<file path="src/rtl/fetch_sequencer.sv">
// fetch_sequencer: owns the program counter and the instruction-fetch handshake.
// Issues fetch requests, fills the IF/ID register, parks one extra word in a skid
// buffer while ID is stalled, drops wrong-path data on redirect and stops on HALT.
module fetch_sequencer #(
   parameter int                PC_W     = 16,
   parameter int                INSTR_W  = 16,
   parameter logic [PC_W-1:0]   RESET_PC = '0,
   parameter int                PC_INC   = 2
) (
   input  logic               clk,
   input  logic               rst,
   input  logic               pcsrc,
   input  logic [PC_W-1:0]    branch_target,
   input  logic               stall,
   input  logic               halt_in,
   output logic               imem_req,
   output logic [PC_W-1:0]    imem_addr,
   input  logic               imem_ack,
   input  logic [INSTR_W-1:0] imem_rdata,
   output logic               if_valid,
   output logic [INSTR_W-1:0] if_instr,
   output logic [PC_W-1:0]    if_pc,
   output logic               flush,
   output logic               halted
);

   localparam logic [PC_W-1:0] INC = PC_W'(PC_INC);

   typedef enum logic [2:0] {
      S_BOOT,
      S_FETCH,
      S_HOLD,
      S_DISCARD,
      S_HALT
   } state_t;

   state_t state, state_n;

   logic [PC_W-1:0]    pc;
   logic [INSTR_W-1:0] skid_instr;
   logic [PC_W-1:0]    skid_pc;
   logic               skid_vld;
   logic               halt_pend, halt_pend_n;

   logic ack;        // response accepted this cycle
   logic id_free;    // IF/ID can take a new word at this edge
   logic redir;      // redirect takes effect at this edge
   logic halt_req;   // halt requested (now or earlier) and not cancelled
   logic load_if;    // load fetched word straight into IF/ID
   logic load_skid;  // park fetched word in the skid buffer
   logic pop_skid;   // move skid word into IF/ID
   logic pc_inc;     // advance pc past an accepted word
   logic halt_go;    // entering HALT at this edge

   assign imem_req  = (state == S_FETCH) || (state == S_DISCARD);
   assign imem_addr = pc;
   assign halted    = (state == S_HALT);

   assign ack      = imem_req && imem_ack;
   assign id_free  = !if_valid || !stall;
   assign redir    = pcsrc && (state != S_HALT);
   assign halt_req = (halt_in || halt_pend) && !pcsrc;

   // state register
   always_ff @(posedge clk or posedge rst) begin
      if (rst) state <= S_BOOT;
      else     state <= state_n;
   end

   // next state and datapath control; redirect outranks halt, halt outranks fetch
   always_comb begin
      state_n     = state;
      halt_pend_n = halt_pend;
      load_if     = 1'b0;
      load_skid   = 1'b0;
      pop_skid    = 1'b0;
      pc_inc      = 1'b0;
      halt_go     = 1'b0;
      if (state == S_HALT) begin
         state_n = S_HALT;
      end else if (redir) begin
         // a request still in flight returns old-path data, so it must be drained
         if (imem_req && !ack) state_n = S_DISCARD;
         else                  state_n = S_FETCH;
         halt_pend_n = 1'b0;
      end else if (halt_req) begin
         if (imem_req && !ack) begin
            // request cannot be withdrawn; wait for its response and drop it
            halt_pend_n = 1'b1;
         end else begin
            state_n     = S_HALT;
            halt_pend_n = 1'b0;
            halt_go     = 1'b1;
         end
      end else begin
         case (state)
            S_BOOT: state_n = S_FETCH;
            S_FETCH: begin
               if (ack) begin
                  pc_inc = 1'b1;
                  if (id_free) begin
                     load_if = 1'b1;
                  end else begin
                     load_skid = 1'b1;
                     state_n   = S_HOLD;
                  end
               end
            end
            S_HOLD: begin
               if (!stall) begin
                  pop_skid = skid_vld;
                  state_n  = S_FETCH;
               end
            end
            S_DISCARD: begin
               if (ack) state_n = S_FETCH;
            end
            default: state_n = S_BOOT;
         endcase
      end
   end

   // program counter: redirect target, or advance past each accepted word (wraps)
   always_ff @(posedge clk or posedge rst) begin
      if (rst)         pc <= RESET_PC;
      else if (redir)  pc <= branch_target;
      else if (pc_inc) pc <= pc + INC;
   end

   // IF/ID register: load new word, take skid word, or go empty when consumed
   always_ff @(posedge clk or posedge rst) begin
      if (rst) begin
         if_valid <= 1'b0;
         if_instr <= '0;
         if_pc    <= '0;
      end else if (redir || halt_go) begin
         if_valid <= 1'b0;
      end else if (load_if) begin
         if_valid <= 1'b1;
         if_instr <= imem_rdata;
         if_pc    <= pc;
      end else if (pop_skid) begin
         if_valid <= 1'b1;
         if_instr <= skid_instr;
         if_pc    <= skid_pc;
      end else if (if_valid && !stall) begin
         if_valid <= 1'b0;
      end
   end

   // skid buffer: holds the word that arrived while ID was blocked
   always_ff @(posedge clk or posedge rst) begin
      if (rst) begin
         skid_vld   <= 1'b0;
         skid_instr <= '0;
         skid_pc    <= '0;
      end else if (redir || halt_go) begin
         skid_vld <= 1'b0;
      end else if (load_skid) begin
         skid_vld   <= 1'b1;
         skid_instr <= imem_rdata;
         skid_pc    <= pc;
      end else if (pop_skid) begin
         skid_vld <= 1'b0;
      end
   end

   // remembers a halt that is waiting for an in-flight response
   always_ff @(posedge clk or posedge rst) begin
      if (rst) halt_pend <= 1'b0;
      else     halt_pend <= halt_pend_n;
   end

   // flush pulses the cycle after each redirect
   always_ff @(posedge clk or posedge rst) begin
      if (rst) flush <= 1'b0;
      else     flush <= redir;
   end

endmodule

</file>
<file path="config.mk">
export PLATFORM = asap7
export DESIGN_NAME = fetch_sequencer
export DESIGN_NICKNAME = d
export VERILOG_FILES = /design/src/rtl/fetch_sequencer.sv
export SDC_FILE = /design/constraint.sdc
export NUM_CORES = 1
export LEC_CHECK = 0
export ABC_AREA = 1
export BUFFER_PORTS_ARGS = -buffer_cell BUFx2_ASAP7_75t_R
export CORE_MARGIN = 2
export CORE_UTILIZATION = 25
export CORNER = TC
export CTS_CLUSTER_SIZE = 28
export DETAILED_ROUTE_END_ITERATION = 7
export GPL_TIMING_DRIVEN = 0
export HOLD_SLACK_MARGIN = 8.0
export PLACE_DENSITY_LB_ADDON = 0.25
export SKIP_LAST_GASP = 1
export SYNTH_ARGS = -nofsm -noshare
export SYNTH_HDL_FRONTEND = slang
export SYNTH_SLANG_ARGS = --single-unit
</file>
<file path="constraint.sdc">
# times in ps, capacitances in fF
create_clock -name clk -period 700 [get_ports clk]
set_input_delay 70 -clock clk [delete_from_list [all_inputs] [get_ports clk]]
set_output_delay 70 -clock clk [all_outputs]
set_load 2 [all_outputs]
</file>
<file path="asap7_excerpts/config.mk">
# Excerpt of asap7/config.mk
# The design's config.mk overrides what is set with ?=.
export DONT_USE_CELLS          = *x1p*_ASAP7* *xp*_ASAP7*
export DONT_USE_CELLS          += SDF* ICG*
export IO_PLACER_H             ?= M4
export IO_PLACER_V             ?= M5
export MIN_ROUTING_LAYER       ?= M2
export MIN_CLK_ROUTING_LAYER   ?= M4
export MAX_ROUTING_LAYER       ?= M7
</file>
<file path="asap7_excerpts/tech.lef">
# Excerpt of asap7/lef/asap7_tech_1x_201209.lef
LAYER M2
  TYPE ROUTING ;
  DIRECTION HORIZONTAL ;
  WIDTH 0.018 ;
  PITCH 0.045 0.036 ;
END M2
LAYER M3
  TYPE ROUTING ;
  DIRECTION VERTICAL ;
  PITCH 0.036 ;
  WIDTH 0.018 ;
END M3
LAYER M4
  TYPE ROUTING ;
  DIRECTION HORIZONTAL ;
  PITCH 0.048 ;
  WIDTH 0.024 ;
END M4
LAYER M5
  TYPE ROUTING ;
  DIRECTION VERTICAL ;
  PITCH 0.048 ;
  WIDTH 0.024 ;
END M5
LAYER M6
  TYPE ROUTING ;
  DIRECTION HORIZONTAL ;
  PITCH 0.064 ;
  WIDTH 0.032 ;
END M6
LAYER M7
  TYPE ROUTING ;
  DIRECTION VERTICAL ;
  PITCH 0.064 ;
  WIDTH 0.032 ;
  TYPE ROUTING ;
  DIRECTION VERTICAL ;
END M7
# Excerpt of asap7/lef/asap7sc7p5t_28_R_1x_220121a.lef
SITE asap7sc7p5t
  CLASS CORE ;
  SIZE 0.054 BY 0.270 ;
END asap7sc7p5t
</file>
<file path="asap7_excerpts/setRC.tcl">
# Excerpt of asap7/setRC.tcl
# kohm/um and fF/um, for estimates until the routed wires are extracted.
set_layer_rc -layer M2 -resistance 4.62311E-02 -capacitance 1.84542E-01
set_layer_rc -layer M3 -resistance 3.63251E-02 -capacitance 1.53955E-01
set_layer_rc -layer M4 -resistance 2.03083E-02 -capacitance 1.89434E-01
set_layer_rc -layer M5 -resistance 1.93005E-02 -capacitance 1.71593E-01
set_layer_rc -layer M6 -resistance 1.18619E-02 -capacitance 1.76146E-01
set_layer_rc -layer M7 -resistance 1.25311E-02 -capacitance 1.47030E-01
set_wire_rc -signal -resistance 3.23151E-02 -capacitance 1.73323E-01
set_wire_rc -clock -resistance 5.13971E-02 -capacitance 1.44549E-01
</file>
<file path="asap7_excerpts/cells.lib">
/* Excerpt of the cell library that the flow read, with its values unchanged. Cells: for some kinds
   of gate, the type with the most total area after synthesis. Some cells of the worst setup path
   after layout are included. Some of that path's arcs have their delay table, with only the index
   points near the path's slews and loads. Where several tables fit an arc's edges, the slowest sets
   its delay; tables that set no delay on this path are left out. All files have the units and
   conditions of the first. Other cells, attributes and tables are omitted. */
/* asap7/lib/NLDM/asap7sc7p5t_AO_RVT_TT_nldm_211120.lib.gz */
library (asap7sc7p5t_AO_RVT_TT_nldm_211120) {
  delay_model : table_lookup;
  capacitive_load_unit (1,ff);
  leakage_power_unit : "1pW";
  time_unit : "1ps";
  voltage_unit : "1V";
  nom_temperature : 25;
  nom_voltage : 0.7;
  operating_conditions (PVT_0P7V_25C) {
    process : 1;
    temperature : 25;
    voltage : 0.7;
  }
  lu_table_template (delay_template_7x7_x1) {
    variable_1 : input_net_transition;
    variable_2 : total_output_net_capacitance;
  }
  cell (AOI21x1_ASAP7_75t_R) {
    area : 0.11664;
    leakage_power () {
      value : 126.959;
    }
    pin (Y) {
      direction : output;
      function : "(!A1 * !B) + (!A2 * !B)";
      max_capacitance : 23.04;
      timing () {
        related_pin : "B";
        timing_sense : negative_unate;
        timing_type : combinational;
        when : "(A1 * !A2)";
        cell_rise (delay_template_7x7_x1) {
          index_1 ("20, 40, 80");
          index_2 ("2.88, 5.76, 11.52");
          values ( \
            "23.5692, 34.8207, 57.2122", \
            "30.0869, 41.5055, 63.7484", \
            "39.5375, 54.1464, 77.5279" \
          );
        }
      }
    }
    pin (A1) {
      direction : input;
      capacitance : 1.11252;
    }
    pin (A2) {
      direction : input;
      capacitance : 0.963289;
    }
    pin (B) {
      direction : input;
      capacitance : 1.13437;
    }
  }
}
/* asap7/lib/NLDM/asap7sc7p5t_INVBUF_RVT_TT_nldm_220122.lib.gz */
library (asap7sc7p5t_INVBUF_RVT_TT_nldm_211120) {
  lu_table_template (delay_template_7x7_x1) {
    variable_1 : input_net_transition;
    variable_2 : total_output_net_capacitance;
  }
  cell (BUFx3_ASAP7_75t_R) {
    area : 0.08748;
    pin (Y) {
      direction : output;
      function : "A";
      max_capacitance : 92.16;
      timing () {
        related_pin : "A";
        timing_sense : positive_unate;
        timing_type : combinational;
        cell_rise (delay_template_7x7_x1) {
          index_1 ("40, 80, 160");
          index_2 ("11.52, 23.04");
          values ( \
            "40.228, 55.5787", \
            "47.4627, 62.842", \
            "57.2867, 72.6131" \
          );
        }
      }
    }
    pin (A) {
      direction : input;
      capacitance : 0.62959;
    }
  }
  cell (INVx4_ASAP7_75t_R) {
    area : 0.08748;
    pin (Y) {
      direction : output;
      function : "!A";
      max_capacitance : 184.32;
      timing () {
        related_pin : "A";
        timing_sense : negative_unate;
        timing_type : combinational;
        cell_fall (delay_template_7x7_x1) {
          index_1 ("80, 160");
          index_2 ("2.88, 5.76, 11.52, 23.04");
          values ( \
            "16.5167, 23.0462, 32.7445, 46.9008", \
            "21.3209, 30.2569, 43.6063, 62.9161" \
          );
        }
      }
    }
    pin (A) {
      direction : input;
      capacitance : 2.33645;
    }
  }
}
/* asap7/lib/NLDM/asap7sc7p5t_OA_RVT_TT_nldm_211120.lib.gz */
library (asap7sc7p5t_OA_RVT_TT_nldm_211120) {
  lu_table_template (delay_template_7x7_x1) {
    variable_1 : input_net_transition;
    variable_2 : total_output_net_capacitance;
  }
  cell (OAI21x1_ASAP7_75t_R) {
    area : 0.11664;
    pin (Y) {
      direction : output;
      function : "(!A1 * !A2) + (!B)";
      max_capacitance : 46.08;
      timing () {
        related_pin : "A2";
        timing_sense : negative_unate;
        timing_type : combinational;
        cell_rise (delay_template_7x7_x1) {
          index_1 ("20, 40, 80");
          index_2 ("11.52, 23.04");
          values ( \
            "56.3046, 100.952", \
            "61.8334, 106.403", \
            "72.5953, 117.166" \
          );
        }
      }
      timing () {
        related_pin : "B";
        timing_sense : negative_unate;
        timing_type : combinational;
        when : "(!A1 * A2)";
        cell_rise (delay_template_7x7_x1) {
          index_1 ("20, 40, 80");
          index_2 ("0.72, 1.44, 2.88");
          values ( \
            "10.0604, 12.2765, 15.8883", \
            "13.3827, 16.5399, 21.5145", \
            "17.9001, 22.2885, 29.1687" \
          );
        }
      }
    }
    pin (A1) {
      direction : input;
      capacitance : 1.1124;
    }
    pin (A2) {
      direction : input;
      capacitance : 0.952497;
    }
    pin (B) {
      direction : input;
      capacitance : 1.25069;
    }
  }
}
/* asap7/lib/NLDM/asap7sc7p5t_SEQ_RVT_TT_nldm_220123.lib */
library (asap7sc7p5t_SEQ_RVT_TT_nldm_220123) {
  lu_table_template (delay_template_7x7) {
    variable_1 : input_net_transition;
    variable_2 : total_output_net_capacitance;
  }
  cell (DFFASRHQNx1_ASAP7_75t_R) {
    area : 0.37908;
    leakage_power () {
      value : 288.555;
    }
    pin (QN) {
      direction : output;
      function : "IQN";
      max_capacitance : 46.08;
      timing () {
        related_pin : "CLK";
        timing_sense : non_unate;
        timing_type : rising_edge;
        cell_rise (delay_template_7x7) {
          index_1 ("10, 20, 40, 80");
          index_2 ("2.88, 5.76, 11.52");
          values ( \
            "66.7304, 80.8384, 105.117", \
            "70.0939, 84.197, 108.496", \
            "75.668, 89.7751, 114.05", \
            "83.5705, 97.6775, 121.97" \
          );
        }
      }
    }
    pin (CLK) {
      direction : input;
      capacitance : 0.462899;
    }
    pin (D) {
      direction : input;
      capacitance : 0.561679;
    }
    pin (RESETN) {
      direction : input;
      capacitance : 0.73979;
    }
    pin (SETN) {
      direction : input;
      capacitance : 1.07945;
    }
    ff (IQN,IQNN) {
      clear : "!SETN";
      clocked_on : "CLK";
      next_state : "!D";
      preset : "!RESETN";
    }
  }
}
/* asap7/lib/NLDM/asap7sc7p5t_SIMPLE_RVT_TT_nldm_211120.lib.gz */
library (asap7sc7p5t_SIMPLE_RVT_TT_nldm_211120) {
  lu_table_template (delay_template_7x7_x1) {
    variable_1 : input_net_transition;
    variable_2 : total_output_net_capacitance;
  }
  cell (NAND2x2_ASAP7_75t_R) {
    area : 0.1458;
    pin (Y) {
      direction : output;
      function : "(!A) + (!B)";
      max_capacitance : 92.16;
      timing () {
        related_pin : "B";
        timing_sense : negative_unate;
        timing_type : combinational;
        cell_fall (delay_template_7x7_x1) {
          index_1 ("40, 80");
          index_2 ("1.44, 2.88, 5.76");
          values ( \
            "13.0418, 17.0663, 23.338", \
            "16.1875, 21.5632, 30.1308" \
          );
        }
      }
    }
    pin (A) {
      direction : input;
      capacitance : 1.92205;
    }
    pin (B) {
      direction : input;
      capacitance : 2.03952;
    }
  }
  cell (NAND3x2_ASAP7_75t_R) {
    area : 0.2916;
    leakage_power () {
      value : 233.971;
    }
    pin (Y) {
      direction : output;
      function : "(!A) + (!B) + (!C)";
      max_capacitance : 92.16;
    }
    pin (A) {
      direction : input;
      capacitance : 2.64384;
    }
    pin (B) {
      direction : input;
      capacitance : 2.58437;
    }
    pin (C) {
      direction : input;
      capacitance : 2.38467;
    }
  }
  cell (NOR3x1_ASAP7_75t_R) {
    area : 0.16038;
    leakage_power () {
      value : 93.686;
    }
    pin (Y) {
      direction : output;
      function : "(!A * !B * !C)";
      max_capacitance : 46.08;
    }
    pin (A) {
      direction : input;
      capacitance : 1.31584;
    }
    pin (B) {
      direction : input;
      capacitance : 1.27821;
    }
    pin (C) {
      direction : input;
      capacitance : 1.2352;
    }
  }
}
</file>
; ---- After elaboration in Yosys (flattened, before gate mapping)
; Index checks and enable logic that the tools add are counted.
[totals]
ff_bits = 87
in_bits = 38
output_inout_bits = 52
elab_cells = 98
[op_classes]
n_addsub = 1
eq_ne = 10
muxes = 52
n_bitwise = 2
n_reduce_logical = 23
[ops]
columns = op, n
row1 = two-way mux 16 bit, 6
row2 = two-way mux 1 bit, 36
row3 = two-way mux 3 bit, 8
row4 = "!= test 5 bit, second input constant", 4
row5 = "adder 16 x 2 -> 16 bit, second input constant", 1
row6 = case mux 3 bit (4 select lines), 1
row7 = "== test 3 x 2 -> 1 bit, second input constant", 2
row8 = AND reduction 2 bit, 3
row9 = nonzero test 2 bit, 3
row10 = logical AND 1 bit, 5
row11 = AND reduction 5 bit, 1
row12 = zero test 1 bit, 4
row13 = logical OR 1 bit, 4
row14 = "!= test 4 bit, second input constant", 1
row15 = nonzero test 4 bit, 1
row16 = "== test 3 x 1 -> 1 bit, second input constant", 1
row17 = "== test 3 bit, second input constant", 1
row18 = zero test 3 bit, 1
row19 = "!= test 3 bit, second input constant", 1
row20 = nonzero test 3 bit, 1
row21 = two-way mux 2 bit, 1
row22 = NOT 1 bit, 2

; ---- Depth between registers and ports, before layout
[depth]
depth_word = 12
ltp_mapped = 9
mapped_depth_nobuf = 8

; ---- Worst setup path after synthesis
; No wires, ideal clock.
[synth_path]
path_type = reg2reg
start = register state[0]
end = register pc[10], in the netlist imem_addr[10]
arrival_ps = 283.9
t_required_ps = 671.5
path_slack_ps = 387.7
path_stages_with_launch = 8
n_path_buf = 1
path_cell_list = DFFASRHQNx1 > NAND2x2 > OAI21x1 > INVx4 > AOI21x1 > BUFx3 > AOI22x1 > OAI21x1
[synth_via]
elab_chain_len = 9
elab_cells_between_ends = 14
cone_classes = 4 x eq/ne / 6 x mux / 4 x reduce/logical
[synth_lines]
columns = element, line_no
row1 = from (decl), 37  ; state_t state, state_n;
row2 = from (signal assigned), 67  ; else state <= state_n;
row3 = == test 3 x 1 -> 1 bit or == test 3 x 2 -> 1 bit (tied branches), "55, 96"
row4 = logical OR 1 bit, 55  ; assign imem_req = (state == S_FETCH) || (state == S_DISCARD);
row5 = logical AND 1 bit, 59  ; assign ack = imem_req && imem_ack;
row6 = two-way mux 1 bit, 99  ; if (ack) begin
row7 = two-way mux 1 bit, 96  ; case (state)
row8 = two-way mux 1 bit, 86  ; end else if (halt_req) begin
row9 = two-way mux 1 bit, 81  ; end else if (redir) begin
row10 = two-way mux 1 bit, 79  ; if (state == S_HALT) begin
row11 = nonzero test 2 bit (no line), --
row12 = to (signal assigned), 126  ; else if (redir) pc <= branch_target;
row13 = to (signal assigned), 127  ; else if (pc_inc) pc <= pc + INC;
row14 = to (decl), 39  ; logic [PC_W-1:0] pc;
; Parallel ways exist; a longest one is shown, timed or not.
; A chain may end at the register's enable or synchronous reset.

; ---- Worst setup path after layout
[layout_path]
start = register state[0]
end = register pc[12], in the netlist imem_addr[12]
; Same word-level chain as after synthesis.

; ---- The excerpt's cells in the synthesized netlist
[synth_cell_usage]
columns = cell_type, n, total_area_um2
row1 = DFFASRHQNx1, 87, 32.980
row2 = NAND3x2, 30, 8.748
row3 = AOI21x1, 56, 6.532
row4 = NOR3x1, 33, 5.293
row5 = NAND2x2, 35, 5.103
row6 = OAI21x1, 35, 4.082
row7 = BUFx3, 7, 0.612
row8 = INVx4, 1, 0.087
row9 = types not in the excerpt (23), 218, 19.552
row10 = total, 502, 82.989

; ---- Worst setup path after layout, arc by arc
; With extracted wires. A load is pins plus wire; the timer also models wire resistance, so a delay can differ from the table's value at that load.
[layout_path_start]
path_type = reg2reg
launch_clk_at_ps = 67.0
[layout_path_arcs]
columns = cell_type, arc, edges, input_wire_delay_ps, in_slew_ps, output_load_fF, cell_delay_ps, out_arrival_ps
row1 = DFFASRHQNx1, CLK -> QN, rise -> rise, 0.0, 28.9, 6.72, 90.4, 157.4
row2 = NAND2x2, B -> Y, rise -> fall, 0.8, 73.4, 3.16, 21.5, 179.7
row3 = OAI21x1, A2 -> Y, fall -> rise, 0.1, 26.4, 12.90, 61.7, 241.5
row4 = INVx4, A -> Y, rise -> fall, 3.8, 124.1, 11.01, 35.9, 281.2
row5 = AOI21x1, B -> Y, fall -> rise, 2.4, 49.6, 7.30, 49.9, 333.5
row6 = BUFx3, A -> Y, rise -> rise, 1.4, 75.7, 13.24, 46.7, 381.6
row7 = AOI22x1, A1 -> Y, rise -> fall, 5.9, 50.3, 1.34, 17.3, 404.8
row8 = OAI21x1, B -> Y, fall -> rise, 0.1, 26.1, 0.88, 11.6, 416.5
[layout_path_end]
arrival_ps = 416.6
t_required_ps = 748.0
path_slack_ps = 331.4

==> impl_metrics.toml <==
[outcome]
status = "finished, final reports clean"

[pwr]
p_leak_uw = 0.07264
p_per_area_nw_per_um2 = 6710
vdd_drop_max_uv = 1031

[floorplanning]
die-area_um2 = 493.7
row_count = 66
pin_count = 90
die_h_um = 22.22
start_util = 0.2567
die_w_um = 22.22
fp.coreArea_um2 = 323.3

[clock_tree]
post-cts-setup-buffers = 0
cts.htree.levels = 3
postCtsHoldBufs = 0
cts.sinks = 87
clk_latency_ps = 67
cts_tree = "done"
cts_buffers = 9
cts-resized-gates = 0
clkTransAtPathRegs_ps = 33
clockRootBuffer = "BUFx4"
ctsLongestPathBuffers = 2

[placement]
dp_slack_ps = 336.3
dp.cells = 811
port_buffers = 89
dpl.hpwl_mm = 1.473
placed_area_um2 = 97.76
gp_congestion = 0.5444

[drt]
vias = 5127
dr_wl_m4_um = 127
wl_m3_um = 877
routedLengthm2_um = 778
routed_wl_mm = 1.881
drtAntennaViolNets = 0
first_iter_violations = 107
via_per_inst = 6.200
drt-pass1-iter-count = 4
wl_per_cell_um = 2.274
drc = 0

[layout]
finalNonFillerCells = 827
nNetsFinal = 728
n_antenna_cell = 0
final_cell_area_um2 = 99.76
post_route_cells_drive_above_1_share = 0.3281
final_common_cell = "BUFx2"
area.growth.synth_to_final_pct = 20.20
most-common-layout-cells = "BUFx2 (99), DFFASRHQNx1 (87), TIEHIx1 (87)"

[critical_path]
worst-path-max-fanout = 10
crit_path_cell_trace = "NAND2x2, OAI21x1, INVx4, AOI21x1, BUFx3, AOI22x1, OAI21x1"
path_buf_inv = 2
cp_data_arrival_time_ps = 417
cp_top_family = "compound AO/OA/AOI/OAI gates"
cp.required_ps = 748
critPathKind = "reg -> reg"
max_stage_delay_ps = 90
cp_common_cell = "OAI21x1"
cp-end-kind = "flip-flop"
crit_slowest_cell = "DFFASRHQNx1"
cp-start-kind = "flip-flop"

[sta]
period_share = 0.5265
holdWs_ps = 11.22
rsz0062_at_grt = "false"
setup_viol = 0
fmax_ghz = 2.713
skew_ps = 4.579
finalHoldViolCount = 0
slew_viol_final = 0
tightest_slew_ps = 124.1
tns_ps = 0
relSlewSlack = 0.6121
min_period_ps = 368.6
fin_ws_ps = 331.4

[logic_synthesis]
synth_seq_cells = 87
syn_inst = 502
synth_async_sr_flop_share = 1.000
synth_flop_cell = "DFFASRHQNx1"
syn_area_per_cell_um2 = 0.1653
yosysSeqAreaShare = 0.3974
yosys_warnings = 1
yosysUniqueCellTypes = 31
netlist_area_um2 = 82.99

[grt]
grt_max_degree = 32
grt_pass1_vias = 4660
grt_use_total = 0.04733
grt_pass1_wl_mm = 2.826
grt-ovfl-total = 0

[flow_run]
maxCapViolCount = 0

[hold_path]
hp-class = "in -> async"
per-layer routing:
metal | up-vias | global-route usage | share of wire
M7 | - | 0 | 0
M6 | 0 | 0 | 0
M5 | 0 | 0.01825 | 0.051
M4 | 70 | 0.01505 | 0.068
M3 | 217 | 0.08917 | 0.47
M2 | 2933 | 0.1093 | 0.41
M1 | 1907 | - | -
registers in the layout, summed over array words and instances (netlist names):
signal      flops
flush           1
halt_pend       1
if_instr       16
if_pc          16
if_valid        1
imem_addr      16
skid_instr     16
skid_pc        16
skid_vld        1
state           3
worst reg2reg max path, stage delays in order, from the launching register on:
cell and delay (ps):
DFFASRHQNx1 90, NAND2x2 22, OAI21x1 62, INVx4 40
AOI21x1 52, BUFx3 48, AOI22x1 23, OAI21x1 12
cells in the mapped netlist (10+ instances only):
cell          n  area share
DFFASRHQNx1  87        0.40
INVx1        62       0.033
AOI21x1      56       0.079
NAND2x2      35       0.061
OAI21x1      35       0.049
NOR2x1       33       0.035
NOR3x1       33       0.064
NAND3x2      30        0.11
AO21x1       24       0.025
NAND2x1      23       0.024
AOI22x1      10       0.018
BUFx2        10      0.0088
path summary, 6_finish.rpt:
| path | from | cells past startpoint | end | slack [ps] |
|---|---|---|---|---|
| max in group asynchronous | rst | 3 | skid_instr[1] | 600 |
| max reg2reg | state[0] | 7 | imem_addr[12] | 331 |
| min | rst | 2 | if_instr[12] | 11 |
| max | state[0] | 7 | imem_addr[12] | 331 |
| min in group clk | imem_rdata[14] | 3 | skid_instr[14] | 17 |
| min reg2reg | imem_addr[0] | 1 | skid_pc[0] | 51 |
power by group:
part / internal (uW) / switching (uW)
logic: 135 / 207
clock network: 29.1 / 59.1
registers: 205 / 34.1
total: 369 / 300
logic make-up (layout without fill, tap and decap cells):
kind of cell,after synthesis,in the layout,synth area share
simple gates,182,182,0.3266
compound gates,130,130,0.1773
buf+inv,95,202,0.08468
flops,87,87,0.3974
xor+xnor,7,7,0.01353
other cells,1,87,0.0005271
per-stage QoR:
step / power (uW) / utilization
after floorplan: 509.1 / -
after global placement: 591.4 / 0.3003
after detailed placement: 593.0 / 0.3024
after CTS: 679.8 / 0.3085
after global routing: 700.4 / 0.3085
final: 669.3 / 0.3085
layout make-up:
cell class | count | area [um^2]
Multi-Input combinational cell | 319 | 42.94
Clock buffer | 9 | 0.9185
Sequential cell | 87 | 32.98
Inverter | 65 | 2.945
Fill cell | 1538 | 223.6
Tie cell | 87 | 3.805
Tap cell | 132 | 3.849
Timing Repair Buffer | 91 | 7.130
Clock inverter | 7 | 1.079
Buffer | 30 | 4.112
No activity file was read; power rests on OpenSTA's default activity.
